<file path="src/rtl/mem_access_unit_pkg.sv">
// mau_pkg: shared types and helpers for mem_access_unit.
//   op_e     - 3-bit load/store opcode as presented on req_op
//   state_e  - access FSM states
//   is_store, is_misaligned - opcode classification helpers
package mau_pkg;

  typedef enum logic [2:0] {
    OP_LW  = 3'b000,
    OP_LH  = 3'b001,
    OP_LHU = 3'b010,
    OP_LB  = 3'b011,
    OP_LBU = 3'b100,
    OP_SW  = 3'b101,
    OP_SH  = 3'b110,
    OP_SB  = 3'b111
  } op_e;

  typedef enum logic [1:0] {
    ST_IDLE,
    ST_EXEC,
    ST_WRITE,
    ST_RESP
  } state_e;

  function automatic logic is_store(op_e op);
    return op inside {OP_SW, OP_SH, OP_SB};
  endfunction

  // Words need a 4-byte aligned address, halfwords 2-byte; bytes never fault.
  function automatic logic is_misaligned(op_e op, logic [1:0] off);
    case (op)
      OP_LW, OP_SW:         return off != 2'b00;
      OP_LH, OP_LHU, OP_SH: return off[0];
      default:              return 1'b0;
    endcase
  endfunction

endpackage

</file>
<file path="src/rtl/mem_access_unit_if.sv">
// mem_access_unit_if: request/response handshake towards the MEM stage plus
// the data-memory port.
//   slave  - view of the access unit (accepts requests, drives the memory)
//   master - view of the environment (pipeline stage and data memory)
interface mem_access_unit_if #(
  parameter int unsigned ADDR_W = 12
) ();

  logic              req_valid;
  logic              req_ready;
  logic [2:0]        req_op;
  logic [31:0]       req_addr;
  logic [31:0]       req_wdata;
  logic              rsp_valid;
  logic              rsp_ready;
  logic [31:0]       rsp_rdata;
  logic              rsp_err;
  logic [ADDR_W-1:0] dm_addr;
  logic [31:0]       dm_wdata;
  logic              dm_we;
  logic [31:0]       dm_rdata;

  modport slave (
    input  req_valid, req_op, req_addr, req_wdata, rsp_ready, dm_rdata,
    output req_ready, rsp_valid, rsp_rdata, rsp_err, dm_addr, dm_wdata, dm_we
  );

  modport master (
    output req_valid, req_op, req_addr, req_wdata, rsp_ready, dm_rdata,
    input  req_ready, rsp_valid, rsp_rdata, rsp_err, dm_addr, dm_wdata, dm_we
  );

endinterface

</file>
<file path="src/rtl/mem_access_unit_byte_lane.sv">
// mau_byte_lane: combinational lane steering for the access unit.
//   op_i    - latched opcode
//   off_i   - byte offset within the word (addr[1:0])
//   word_i  - memory word as read
//   wdata_i - low halfword of the store data
//   load_o  - selected lane, sign/zero-extended (full word for LW)
//   merge_o - word_i with the SH/SB target lane replaced by store data
module mau_byte_lane
  import mau_pkg::*;
(
  input  op_e         op_i,
  input  logic [1:0]  off_i,
  input  logic [31:0] word_i,
  input  logic [15:0] wdata_i,
  output logic [31:0] load_o,
  output logic [31:0] merge_o
);

  logic [7:0]  byte_sel;
  logic [15:0] half_sel;

  always_comb begin
    byte_sel = word_i[{off_i, 3'b000} +: 8];
    half_sel = off_i[1] ? word_i[31:16] : word_i[15:0];

    load_o = word_i;
    case (op_i)
      OP_LH:   load_o = {{16{half_sel[15]}}, half_sel};
      OP_LHU:  load_o = {16'h0000, half_sel};
      OP_LB:   load_o = {{24{byte_sel[7]}}, byte_sel};
      OP_LBU:  load_o = {24'h000000, byte_sel};
      default: load_o = word_i;
    endcase

    merge_o = word_i;
    case (op_i)
      OP_SH:   merge_o[{off_i[1], 4'b0000} +: 16] = wdata_i;
      OP_SB:   merge_o[{off_i, 3'b000} +: 8]      = wdata_i[7:0];
      default: merge_o = word_i;
    endcase
  end

endmodule

</file>
<file path="src/rtl/mem_access_unit.sv">
// mem_access_unit: MEM-stage initiator for the word-wide data memory.
// One load/store per request handshake; sub-word stores use read-modify-write;
// misaligned accesses answer with rsp_err and never touch memory.
//   clk, rst_n - clock, asynchronous active-low reset
//   bus        - request/response handshake and data-memory port (slave view)
module mem_access_unit
  import mau_pkg::*;
#(
  parameter int unsigned ADDR_W = 12
) (
  input logic              clk,
  input logic              rst_n,
  mem_access_unit_if.slave bus
);

  state_e            state_q, state_d;
  op_e               op_q;
  logic [ADDR_W+1:0] addr_q;
  logic [31:0]       wdata_q;
  logic [31:0]       rdata_q;
  logic [31:0]       merge_q;
  logic              err_q;

  op_e         req_op;
  logic        req_mis;
  logic [31:0] lane_load;
  logic [31:0] lane_merge;

  // Address bits above the memory word range wrap away.
  logic unused_addr_hi;
  assign unused_addr_hi = ^bus.req_addr[31:ADDR_W+2];

  assign req_op  = op_e'(bus.req_op);
  assign req_mis = is_misaligned(req_op, bus.req_addr[1:0]);

  mau_byte_lane u_lane (
    .op_i    (op_q),
    .off_i   (addr_q[1:0]),
    .word_i  (bus.dm_rdata),
    .wdata_i (wdata_q[15:0]),
    .load_o  (lane_load),
    .merge_o (lane_merge)
  );

  // State register
  always_ff @(posedge clk or negedge rst_n) begin
    if (!rst_n) state_q <= ST_IDLE;
    else        state_q <= state_d;
  end

  // Next-state logic
  always_comb begin
    state_d = state_q;
    case (state_q)
      ST_IDLE:  if (bus.req_valid) state_d = req_mis ? ST_RESP : ST_EXEC;
      ST_EXEC:  state_d = (op_q inside {OP_SH, OP_SB}) ? ST_WRITE : ST_RESP;
      ST_WRITE: state_d = ST_RESP;
      ST_RESP:  if (bus.rsp_ready) state_d = ST_IDLE;
      default:  state_d = ST_IDLE;
    endcase
  end

  // Outputs: dm_we depends only on registers so it is steady across the
  // falling edge at which the memory writes.
  always_comb begin
    bus.req_ready = 1'b0;
    bus.rsp_valid = 1'b0;
    bus.dm_we     = 1'b0;
    bus.dm_wdata  = wdata_q;
    case (state_q)
      ST_IDLE:  bus.req_ready = 1'b1;
      ST_EXEC:  bus.dm_we     = (op_q == OP_SW);
      ST_WRITE: begin
        bus.dm_we    = 1'b1;
        bus.dm_wdata = merge_q;
      end
      ST_RESP:  bus.rsp_valid = 1'b1;
      default:  bus.req_ready = 1'b0;
    endcase
  end

  assign bus.dm_addr   = addr_q[ADDR_W+1:2];
  assign bus.rsp_rdata = rdata_q;
  assign bus.rsp_err   = err_q;

  // Request latch, load result and RMW merge registers
  always_ff @(posedge clk or negedge rst_n) begin
    if (!rst_n) begin
      op_q    <= OP_LW;
      addr_q  <= '0;
      wdata_q <= '0;
      rdata_q <= '0;
      merge_q <= '0;
      err_q   <= 1'b0;
    end else begin
      case (state_q)
        ST_IDLE: begin
          if (bus.req_valid) begin
            op_q    <= req_op;
            addr_q  <= bus.req_addr[ADDR_W+1:0];
            wdata_q <= bus.req_wdata;
            rdata_q <= '0;
            err_q   <= req_mis;
          end
        end
        ST_EXEC: begin
          if (!is_store(op_q))                rdata_q <= lane_load;
          if (op_q inside {OP_SH, OP_SB})     merge_q <= lane_merge;
        end
        default: ;
      endcase
    end
  end

endmodule

</file>
<file path="src/flat_wrapper.sv">
// flat-port wrapper written by rule: the top's interface ports become plain ports
module mem_access_unit_flat import mau_pkg::*;
#(
  parameter int unsigned ADDR_W = 12
)
  (clk, rst_n, bus_req_valid, bus_req_op, bus_req_addr, bus_req_wdata, bus_rsp_ready, bus_dm_rdata, bus_req_ready, bus_rsp_valid, bus_rsp_rdata, bus_rsp_err, bus_dm_addr, bus_dm_wdata, bus_dm_we);
  mem_access_unit_if #(.ADDR_W(ADDR_W)) bus_i ();
  input logic clk;
  input logic rst_n;
  input wire logic [$bits(bus_i.req_valid)-1:0] bus_req_valid;
  input wire logic [$bits(bus_i.req_op)-1:0] bus_req_op;
  input wire logic [$bits(bus_i.req_addr)-1:0] bus_req_addr;
  input wire logic [$bits(bus_i.req_wdata)-1:0] bus_req_wdata;
  input wire logic [$bits(bus_i.rsp_ready)-1:0] bus_rsp_ready;
  input wire logic [$bits(bus_i.dm_rdata)-1:0] bus_dm_rdata;
  output wire logic [$bits(bus_i.req_ready)-1:0] bus_req_ready;
  output wire logic [$bits(bus_i.rsp_valid)-1:0] bus_rsp_valid;
  output wire logic [$bits(bus_i.rsp_rdata)-1:0] bus_rsp_rdata;
  output wire logic [$bits(bus_i.rsp_err)-1:0] bus_rsp_err;
  output wire logic [$bits(bus_i.dm_addr)-1:0] bus_dm_addr;
  output wire logic [$bits(bus_i.dm_wdata)-1:0] bus_dm_wdata;
  output wire logic [$bits(bus_i.dm_we)-1:0] bus_dm_we;
  assign bus_i.req_valid = bus_req_valid;
  assign bus_i.req_op = bus_req_op;
  assign bus_i.req_addr = bus_req_addr;
  assign bus_i.req_wdata = bus_req_wdata;
  assign bus_i.rsp_ready = bus_rsp_ready;
  assign bus_i.dm_rdata = bus_dm_rdata;
  assign bus_req_ready = bus_i.req_ready;
  assign bus_rsp_valid = bus_i.rsp_valid;
  assign bus_rsp_rdata = bus_i.rsp_rdata;
  assign bus_rsp_err = bus_i.rsp_err;
  assign bus_dm_addr = bus_i.dm_addr;
  assign bus_dm_wdata = bus_i.dm_wdata;
  assign bus_dm_we = bus_i.dm_we;
  mem_access_unit #(.ADDR_W(ADDR_W)) u_core (.clk(clk), .rst_n(rst_n), .bus(bus_i));
endmodule
</file>
<file path="config.mk">
export PLATFORM = ihp-sg13g2
export DESIGN_NAME = mem_access_unit_flat
export DESIGN_NICKNAME = d
export VERILOG_FILES = /design/src/rtl/mem_access_unit_pkg.sv /design/src/rtl/mem_access_unit_if.sv /design/src/rtl/mem_access_unit_byte_lane.sv /design/src/rtl/mem_access_unit.sv /design/src/flat_wrapper.sv
export SDC_FILE = /design/constraint.sdc
export NUM_CORES = 1
export LEC_CHECK = 0
export BUFFER_PORTS_ARGS = -buffer_cell sg13g2_buf_2
export CAP_MARGIN = 25
export CORE_MARGIN = 30
export CORE_UTILIZATION = 50
export CTS_CLUSTER_DIAMETER = 60
export DETAILED_ROUTE_END_ITERATION = 8
export GPL_TIMING_DRIVEN = 0
export PLACE_DENSITY = 0.77
export SYNTH_ARGS = -nofsm -noshare
export SYNTH_HDL_FRONTEND = slang
export SYNTH_SLANG_ARGS = --single-unit
</file>
<file path="constraint.sdc">
create_clock -name clk -period 1.5 [get_ports clk]
set_input_delay 0.3 -clock clk [delete_from_list [all_inputs] [get_ports clk]]
set_output_delay 0.3 -clock clk [all_outputs]
set_load 0.02 [all_outputs]
</file>
==> metrics.txt, run 1 <==
sequential-to-total area share from yosys stat 49.6%; # DRC 0; count of state elements after synthesis 116; global-route usage over all layers 9.81%; die extent in y 211 µm; path category of the worst min-delay check in2reg; Reg2Reg Setup Slack 0 ns; Slew @ Worst Pin 0.345 ns; Critical path buffers and inverters 6; Final Worst Setup Slack -0.0846 ns; Pre-antenna DRT Iters 4; share of cells above drive strength 1 30.6%; worst r2r dst u_core.merge_q[9]; critical path capture point type primary output; Static Leak 592 nW; launch point of the worst path u_core.state_q[1]; average footprint of a synthesized cell 17.0 µm²; cell total after placement 907; final-report max-slew violation count 0; largest driver fanout on the critical path 8; htree depth 5; Slowest Stage Delay on Critical Path 0.18 ns; Hold Fails Final Rpt 0; antenna violations before repair 0; peak supply drop 25.8 mV; launch point of the worst reg-to-reg path u_core.addr_q[1]; Inserted Clock Buffers 49; count of max-cap constraint violations 0; run status complete, but fails checks; instance count on the critical path 8; TritonCTS clock tree built; chain of cells forming the critical path buf_8, nand2b_2, buf_8, buf_16, buf_16, buf_16, o21ai_1, buf_2; power after layout 0.0184 W; detailed placement HPWL 26300 µm; vias after detailed routing 6492; critical path endpoint bus_dm_wdata[28]; minimum clock period after layout 1.58 ns; Layout Nets 1080; filler-free cell count of the finished design 987; final worst path period share 106%; global routing Metal2 resource utilization 24.1%; pin count of the biggest net entering global routing 17; tightest hold margin 0.115 ns; clk_skew 0.0211 ns; Setup Total Neg Slack -1.29 ns; total placed instance area 13500 µm²; clock transition at the register clock pins on the worst setup and hold paths after CTS 0.02 ns; antenna viol nets, final 0; Max clock buf depth 3; total gr overflow 0; Die X 211 µm; Global Route Metal3 Usage 15.9%; cell class contributing the biggest share of worst-path delay buffers and inverters; Num Clock Sinks 116; drt wl/cell 34.6 µm; summed area of non-filler cells in the final layout 15700 µm²; Cell Pwr Density 1170 nW/µm²; Net Count, Synth 776; Synth-to-Final Area Change 37.0%; startpoint type of the worst setup path flip-flop; Skew-Pair Late Insertion Delay 0.38 ns; number of global-route vias before repair 6362; Inserted Diodes 0; slowest cell on the critical path dfrbpq_1; filler instances 1056; mean number of vias per cell 6.58; critical path data required time 1.20 ns; Synth Cell Area 11500 µm²; FMAX 631 MHz; dominant cell type by count on the critical path buf_16; most crowded layer after global routing Metal2; Worst slew margin 86.2%; area of the core 22900 µm²; DR iter-0 viols 415; Reg2Reg Depth 10; root cell of the clock tree buf_8; number of top-level pins 183; Routed Wire Length 34200 µm; cells after synthesis 673; Final GP Congestion 0.558; synth warn 1; classification of the worst setup path reg2out; Initial Utilization 50.2%; full die area 44700 µm²; violations in the final reports max-fanout violations, negative setup slack; standard-cell rows 40; Metal4 track demand over resource in global routing 0.137%; number of tap cells inserted 0; pins over their fanout limit 1; Buffers on Ports 163; global-route wire length before repair 48900 µm; unique cell type count in the Yosys netlist 28; Crit path arrival time 1.28 ns; final setup fails 28; RSZ-0062 raised after global routing true
[layout by cell type (no fill, tap or decap), types with 14 or more instances in the layout]
master | netlist | layout
nor2b_1 | 20 | 20
a22oi_1 | 65 | 65
buf_1 | 28 | 87
buf_2 | 29 | 197
buf_4 | 12 | 14
nand2b_1 | 23 | 22
buf_8 | 2 | 54
nand2_1 | 62 | 61
o21ai_1 | 77 | 77
inv_1 | 33 | 45
mux2_1 | 69 | 69
buf_16 | 0 | 21
a221oi_1 | 19 | 19
nand3_1 | 20 | 20
a21oi_1 | 44 | 44
dfrbpq_1 | 116 | 112
nor2_1 | 15 | 15
[kinds of logic (layout without fill, tap and decap cells)]
kind of cell | count (synthesis) | after routing | synth area share [%]
simple gates | 167 | 167 | 12.2
flops | 116 | 116 | 49.6
xor+xnor | 1 | 1 | 0.127
buf+inv | 104 | 418 | 7.56
compound gates | 215 | 215 | 19.3
mux | 70 | 70 | 11.3
[through the flow]
stage                     util, %  worst slack [ns]
after global routing         68.7            -0.147
after detailed placement     58.9            -0.380
after CTS                    67.6            -0.203
after floorplan                 -             0.337
after global placement       56.6            -0.489
final                        68.7           -0.0846
[routing by layer]
layer,share of wire (%),wire (µm)
Metal2,49,16700
Metal3,44,15100
Metal4,6.7,2280
Metal5,0.25,86
[state kept, by name (all words and copies together) (netlist names)]
signal and count:
u_core.bus.rsp_rdata 32, u_core.merge_q 32, u_core.wdata_q 32, u_core.addr_q 14, u_core.op_q 3, u_core.state_q 2, u_core.bus.rsp_err 1
[report_power, final]
part	total, W	internal [W]	switching (W)
sequential	0.00691	0.00627	0.000642
clock	0.00447	0.00318	0.00129
combinational	0.00700	0.00324	0.00376
total	0.0184	0.0127	0.00569
[area by class of cell]
| class | count | area (µm²) | share of cell area, % |
|---|---|---|---|
| plain buffers | 66 | 735 | 4.68 |
| clock buffers | 49 | 1500 | 9.57 |
| clock inverters | 12 | 65.3 | 0.416 |
| inverters | 33 | 180 | 1.14 |
| multi-input cells | 453 | 4930 | 31.4 |
| flip-flops and latches | 116 | 5690 | 36.2 |
| repair buffers | 258 | 2610 | 16.6 |
[synth_stat cells]
cell type	n	area, µm²
a21o_1	7	88.9
a21oi_1	44	399
a21oi_2	3	43.5
a221oi_1	19	276
a22oi_1	65	705
and2_1	11	99.8
and3_1	1	12.7
buf_1	28	203
buf_2	29	263
buf_4	12	174
buf_8	2	47.2
dfrbpq_1	116	5680
inv_1	33	180
mux2_1	69	1250
mux4_1	1	38.1
nand2_1	62	450
nand2b_1	23	209
nand3_1	20	181
nand3b_1	1	12.7
nand4_1	2	21.8
nor2_1	15	109
nor2_2	6	65.3
nor2b_1	20	181
nor2b_2	1	12.7
nor3_1	2	18.1
o21ai_1	77	699
or2_1	3	27.2
xnor2_1	1	14.5
[worst min path at each step]
stage	from	endpoint	depth (start not counted)
finish	bus_req_wdata[14]	u_core.wdata_q[14]	2
global route	bus_req_wdata[31]	u_core.wdata_q[31]	2
detailed placement	u_core.merge_q[7]	u_core.merge_q[7]	2
global placement	u_core.merge_q[2]	u_core.merge_q[2]	2
CTS	bus_req_wdata[20]	u_core.wdata_q[20]	2
floorplan	u_core.merge_q[0]	u_core.merge_q[0]	2
[timing repair]
item / CTS / global route
endpoints found under the setup margin: 111 / 68
gates resized for setup: 52 / 30
setup buffers: 13 / 14
pin swaps: 4 / 7
hold buffers: 0 / 0
Power figures use the tool's default switching activity.
==> inputs of run 2 (changes only) <==
--- a/config.mk
+++ b/config.mk
@@ -13,6 +13,7 @@
 export DETAILED_ROUTE_END_ITERATION = 8
 export GPL_TIMING_DRIVEN = 0
 export PLACE_DENSITY = 0.77
+export REMOVE_ABC_BUFFERS = 1
 export SYNTH_ARGS = -nofsm -noshare
 export SYNTH_HDL_FRONTEND = slang
 export SYNTH_SLANG_ARGS = --single-unit
==> constraint.sdc (replaced) <==
create_clock -name clk -period 1.5 [get_ports clk]
set_input_delay 0.15 -clock clk [delete_from_list [all_inputs] [get_ports clk]]
set_output_delay 0.15 -clock clk [all_outputs]
set_load 0.02 [all_outputs]
==> run 2 against run 1 <==
Against the previous run: the run ends with max-fanout violations unresolved; power is 0.41% lower; final area is 4.1% higher; utilization is 2.8 points higher; largest power group is now registers.
==> metrics.txt, run 2 (synthesis gave the netlist of run 1 again) <==
Cell Pwr Density 1120 nW/µm² (-4.3%); htree depth 5 (unchanged); Final GP Congestion 0.560 (+0.36%); Layout Nets 1105 (+2.3%); total gr overflow 0 (unchanged); cell total after placement 868 (-4.3%); Num Clock Sinks 116 (unchanged); worst hold path cell count 3 (+1); DR iter-0 viols 519 (+25%); run status complete, but fails checks; count of max-cap constraint violations 0 (unchanged); critical path data required time 1.35 ns (+0.15 ns); detailed placement HPWL 25000 µm (-5.0%); full die area 44700 µm² (unchanged); standard-cell rows 40 (unchanged); FMAX 674 MHz (+6.8%); global-route usage over all layers 9.65% (-0.16 points); Critical path buffers and inverters 6 (unchanged); Synth-to-Final Area Change 42.6%; clock network power share 24.3% (about the same); largest driver fanout on the critical path 8 (unchanged); clk_skew 0.00645 ns (-0.0146 ns); number of global-route vias before repair 6387 (+0.39%); filler-free cell count of the finished design 1012 (+2.5%); pin count of the biggest net entering global routing 17 (unchanged); Initial Utilization 50.2% (unchanged); # DRC 0 (unchanged); most crowded layer after global routing Metal2; Die X 211 µm (unchanged); fraction of power consumed by sequential logic 37.9% (+0.3 points); die extent in y 211 µm (unchanged); area of the core 22900 µm² (unchanged); total placed instance area 13000 µm² (-3.4%); summed area of non-filler cells in the final layout 16400 µm² (+4.1%); commonest cells after routing, fill and taps aside buf_2 (183), dfrbpq_1 (112), buf_1 (78); antenna violations before repair 0 (unchanged); Skew-Pair Late Insertion Delay 0.36 ns (-0.02 ns); switching power share of the total 30.7% (-0.25 points); leading cell type in the layout, fill and taps excluded buf_2; instance count on the critical path 8 (unchanged); number of tap cells inserted 0 (unchanged); minimum clock period after layout 1.48 ns (-0.101 ns); root cell of the clock tree buf_8; global routing Metal2 resource utilization 24.0% (-0.029 points); Worst slew margin 90.2% (+4.0 points); slowest cell on the critical path dfrbpq_2; Pint 0.0127 W (about the same); startpoint type of the worst setup path flip-flop; cell class contributing the biggest share of worst-path delay buffers and inverters; number of top-level pins 183 (unchanged); final setup fails 0 (-100%); Inserted Clock Buffers 49 (unchanged); Metal4 track demand over resource in global routing 0.391% (+0.25 points); violations in the final reports max-fanout violations; classification of the worst setup path reg2out; filler instances 997 (-5.6%); final-report max-slew violation count 0 (unchanged); antenna viol nets, final 0 (unchanged); critical path capture point type primary output; chain of cells forming the critical path buf_8, nand2b_1, buf_8, buf_16, buf_16, buf_16, o21ai_1, buf_2; net switching power 0.00562 W (-1.2%); global-route wire length before repair 48600 µm (-0.52%); Max clock buf depth 3 (unchanged); vias after detailed routing 6636 (+2.2%); Slew @ Worst Pin 0.245 ns (-0.100 ns); path category of the worst min-delay check in2reg; drt wl/cell 33.7 µm (-2.8%); final worst path period share 98.9% (-6.7 points); mean number of vias per cell 6.56 (-0.31%); dominant cell type by count on the critical path buf_16; Global Route Metal3 Usage 15.1% (-0.76 points); Inserted Diodes 0 (unchanged); Static Leak 569 nW (-3.8%); Routed Wire Length 34100 µm (-0.30%); Buffers on Ports 164 (+0.61%); Hold Fails Final Rpt 0 (unchanged); tightest hold margin 0.0221 ns (-0.0926 ns); TritonCTS clock tree built; pins over their fanout limit 1 (unchanged); peak supply drop 23.2 mV (-10%); Reg2Reg Depth 11 (+1); clock transition at the register clock pins on the worst setup and hold paths after CTS 0.02 ns (about the same); combinational group share of total power 37.7% (-0.4 points); Crit path arrival time 1.33 ns (+0.05 ns); Slowest Stage Delay on Critical Path 0.19 ns (about the same); RSZ-0062 raised after global routing true; Pre-antenna DRT Iters 5 (+1); share of cells above drive strength 1 27.9% (-2.7 points)
## run 2: cell count changes in the layout (fill, tap and decap cells not counted)
cell,before,now
buf_8,54,52
buf_1,87,78
dlygate4sd3_1,0,54
buf_16,21,23
buf_4,14,8
buf_2,197,183
## run 2: worst register-to-register path, stage by stage, from the launching register on
cell      delay, ns
dfrbpq_1       0.22
buf_2          0.11
buf_4          0.11
buf_8          0.08
nand3_1        0.13
buf_8          0.12
a21oi_2        0.12
buf_8          0.12
buf_4          0.11
nor2b_1        0.04
a21oi_1        0.08
o21ai_1        0.07
## run 2: worst paths after layout
kind	slack, ns	start	endpoint
max	0.02	u_core.state_q[0]	bus_dm_wdata[8]
min	0.02	bus_dm_rdata[6]	u_core.bus.rsp_rdata[6]
max reg2reg	0.05	u_core.addr_q[1]	u_core.merge_q[19]
min reg2reg	0.29	u_core.merge_q[16]	u_core.merge_q[16]
max in group asynchronous	0.61	rst_n	u_core.merge_q[5]
min in group asynchronous	0.15	rst_n	u_core.merge_q[30]
## run 2: routing by layer
layer / wire length (µm) / part of all wire [%] / up-vias
Metal5: 69 / 0.20 / -
Metal4: 2150 / 6.3 / 7
Metal3: 14800 / 43 / 327
Metal2: 17100 / 50 / 3146
Metal1: - / - / 3156
## run 2: power by group through the flow
stage	logic [W]	clock network [W]	registers, W
2_1_floorplan	0.00314	0	0.00718
3_3_place_gp	0.00520	0	0.00711
3_5_place_dp	0.00576	0	0.00688
4_1_cts	0.00625	0.00446	0.00692
5_1_grt	0.00745	0.00463	0.00703
6_report	0.00691	0.00446	0.00694
## run 2: cell type report
| cell class | instances | area, µm² | area share [%] |
|---|---|---|---|
| Clock buffer | 49 | 1500 | 9.20 |
| Clock inverter | 12 | 65.3 | 0.399 |
| Inverter | 33 | 180 | 1.10 |
| Multi-Input combinational cell | 453 | 4930 | 30.1 |
| Sequential cell | 116 | 5690 | 34.8 |
| Timing Repair Buffer | 349 | 3990 | 24.4 |
## run 2: metrics by stage
stage	power, W	setup slack (ns)	util (%)	TNS, ns
final	0.0183	0.0164	71.5	0
after global routing	0.0191	-0.0604	71.5	-0.477
after CTS	0.0176	0.00478	69.2	0
after detailed placement	0.0126	-0.573	56.9	-24.36
after global placement	0.0123	-2.62	53.7	-231.95
after floorplan	0.0103	-1.50	-	-109.33
## run 2: what timing repair did
action                                 4_1_cts  5_1_grt
resized for setup                           67       35
endpoints found under the hold margin       54        0
setup endpoints to repair                   96       59
hold buffers                                54        0
setup buffers                               13       20
pin swaps                                    3        3
==> inputs of run 3 (changes only) <==
--- a/config.mk
+++ b/config.mk
@@ -14,6 +14,7 @@
 export GPL_TIMING_DRIVEN = 0
 export PLACE_DENSITY = 0.77
 export REMOVE_ABC_BUFFERS = 1
+export SETUP_SLACK_MARGIN = 0.1
 export SYNTH_ARGS = -nofsm -noshare
 export SYNTH_HDL_FRONTEND = slang
 export SYNTH_SLANG_ARGS = --single-unit
==> run 3 against run 2 <==
Against the previous run: the flow still finishes with violations (max-fanout violations); worst setup slack worse by 0.010 ns; final area grew 3.4%; global-route usage up 0.15 points; final cell count up 1.5%; register-to-register slack lost 0.04 ns; flip-flop and latch count is the same; utilization grew 2.4 points; sequential power barely moved; combinational power rose by 11%; clock power about the same; clock-buffer cell count unchanged; critical path depth rose by 5; critical endpoint is now u_core.bus.rsp_rdata[3]; largest cell class unchanged.
==> metrics.txt, run 3 (synthesis gave the netlist of run 1 again) <==
run status complete, but fails checks; violations in the final reports max-fanout violations; Final Worst Setup Slack 0.00618 ns (-0.0102 ns); final setup fails 0 (unchanged); switching power share of the total 30.6% (-0.12 points); clock transition at the register clock pins on the worst setup and hold paths after CTS 0.02 ns (about the same); TritonCTS clock tree built; root cell of the clock tree buf_8; leading cell type in the layout, fill and taps excluded buf_2; clk_skew 0.00564 ns (-0.000809 ns); Inserted Diodes 0 (unchanged); htree depth 5 (unchanged); DR iter-0 viols 531 (+2.3%); path category of the worst min-delay check in2reg; critical path capture point type flip-flop; critical path data required time 1.74 ns (+0.39 ns); pins over their fanout limit 1 (unchanged); Static Leak 556 nW (-2.2%); slowest cell on the critical path dfrbpq_1; total gr overflow 0 (unchanged); Skew-Pair Late Insertion Delay 0.36 ns (about the same); Slew @ Worst Pin 0.249 ns (+0.00410 ns); Synth-to-Final Area Change 47.5%; largest driver fanout on the critical path 8 (unchanged); cell class contributing the biggest share of worst-path delay buffers and inverters; Final GP Congestion 0.560 (unchanged); standard-cell rows 40 (unchanged); final worst path period share 99.6% (+0.68 points); mean number of vias per cell 6.67 (+1.8%); drt wl/cell 34.4 µm (+2.1%); Initial Utilization 50.2% (unchanged); final-report max-slew violation count 0 (unchanged); Pint 0.0132 W (+4.4%); Routed Wire Length 35300 µm (+3.6%); Pre-antenna DRT Iters 5 (unchanged); classification of the worst setup path reg2reg; chain of cells forming the critical path buf_8, buf_8, buf_4, inv_2, buf_8, o21ai_1, buf_2, buf_1, a221oi_1, buf_4, buf_1, a22oi_1, o21ai_1; detailed placement HPWL 25000 µm (unchanged); global-route wire length before repair 49400 µm (+1.6%); startpoint type of the worst setup path flip-flop; Place WS -0.573 ns (unchanged); combinational group share of total power 40.4% (+2.7 points); count of max-cap constraint violations 0 (unchanged); global-route usage over all layers 9.79% (+0.15 points); Max clock buf depth 3 (unchanged); vias after detailed routing 6853 (+3.3%); full die area 44700 µm² (unchanged); number of global-route vias before repair 6558 (+2.7%); antenna violations before repair 0 (unchanged); pin count of the biggest net entering global routing 17 (unchanged); commonest cells after routing, fill and taps aside buf_2 (168), dfrbpq_1 (112), buf_8 (78); area of the core 22900 µm² (unchanged); Crit path arrival time 1.74 ns (+0.41 ns); Inserted Clock Buffers 49 (unchanged); die extent in y 211 µm (unchanged); Hold Fails Final Rpt 0 (unchanged); net switching power 0.00583 W (+3.8%); Critical path buffers and inverters 9 (+3); power after layout 0.0191 W (+4.2%); Worst slew margin 90.1% (-0.16 points); share of cells above drive strength 1 29.8% (+1.9 points); clock network power share 23.3% (-1.0 points); number of top-level pins 183 (unchanged); RSZ-0062 raised after global routing true; FMAX 669 MHz (-0.68%); dominant cell type by count on the critical path buf_8; # DRC 0 (unchanged); fraction of power consumed by sequential logic 36.3% (-1.6 points); Slowest Stage Delay on Critical Path 0.20 ns (about the same); antenna viol nets, final 0 (unchanged); Num Clock Sinks 116 (unchanged); Die X 211 µm (unchanged); Layout Nets 1120 (+1.4%); number of tap cells inserted 0 (unchanged); Setup Total Neg Slack 0 ns (unchanged); Cell Pwr Density 1130 nW/µm² (+0.76%); Buffers on Ports 164 (unchanged); minimum clock period after layout 1.49 ns (+0.0102 ns); peak supply drop 34.2 mV (+47%)
-- run 3: worst paths after layout --
check                           cells past startpoint                       end  slack, ns               start
worst max-delay path                               13   u_core.bus.rsp_rdata[3]      0.006      u_core.op_q[2]
worst min register to register                      2        u_core.merge_q[19]       0.29  u_core.merge_q[19]
worst max register to register                     13   u_core.bus.rsp_rdata[3]      0.006      u_core.op_q[2]
worst min-delay path                                3   u_core.bus.rsp_rdata[6]       0.03     bus_dm_rdata[6]
min in group asynchronous                           2        u_core.merge_q[30]       0.13               rst_n
max in group asynchronous                           5  u_core.bus.rsp_rdata[20]       0.62               rst_n
-- run 3: metal layers --
metal,track usage (%),routed length [µm]
Metal2,24.6,17600
Metal3,15.1,15000
Metal4,0.567,2640
Metal5,0,134
-- run 3: layout make-up --
type	count	area (µm²)
clock buffers	49	1500
clock inverters	12	65.3
fillers	924	5950
inverters	33	181
multi-input cells	453	4950
flip-flops and latches	116	5690
repair buffers	364	4520
-- run 3: timing repair --
item | 4_1_cts | 5_1_grt
setup endpoints to repair | 119 | 123
resized for setup | 108 | 60
setup buffers | 28 | 16
endpoints found under the hold margin | 54 | 0
hold buffers | 54 | 0
gates cloned | 0 | 0
pin swaps | 7 | 31
-- run 3: worst register-to-register path, delay by kind of cell (launching register included) --
kind,cells,stage delay (ns)
buf+inv,9,0.84
compound gates,4,0.35
flops,1,0.20
-- run 3: power groups by stage --
stage	Sequential, W	Combinational [W]	Clock, W
after floorplan	0.00718	0.00314	0
after global placement	0.00711	0.00520	0
after detailed placement	0.00688	0.00576	0
after CTS	0.00688	0.00677	0.00446
after global routing	0.00702	0.00822	0.00463
final	0.00692	0.00770	0.00445
-- run 3: stage by stage --
step                util (%)  hold WS (ns)  area (µm²)  cells
global placement        53.7         0.271       12300    766
global route            74.0       0.00497       16900   1027
CTS                     71.4       0.00149       16300   1011
detailed placement      56.9         0.278       13000    868
floorplan                  -         0.247       10800    602
finish                  74.0        0.0264       16900   1027
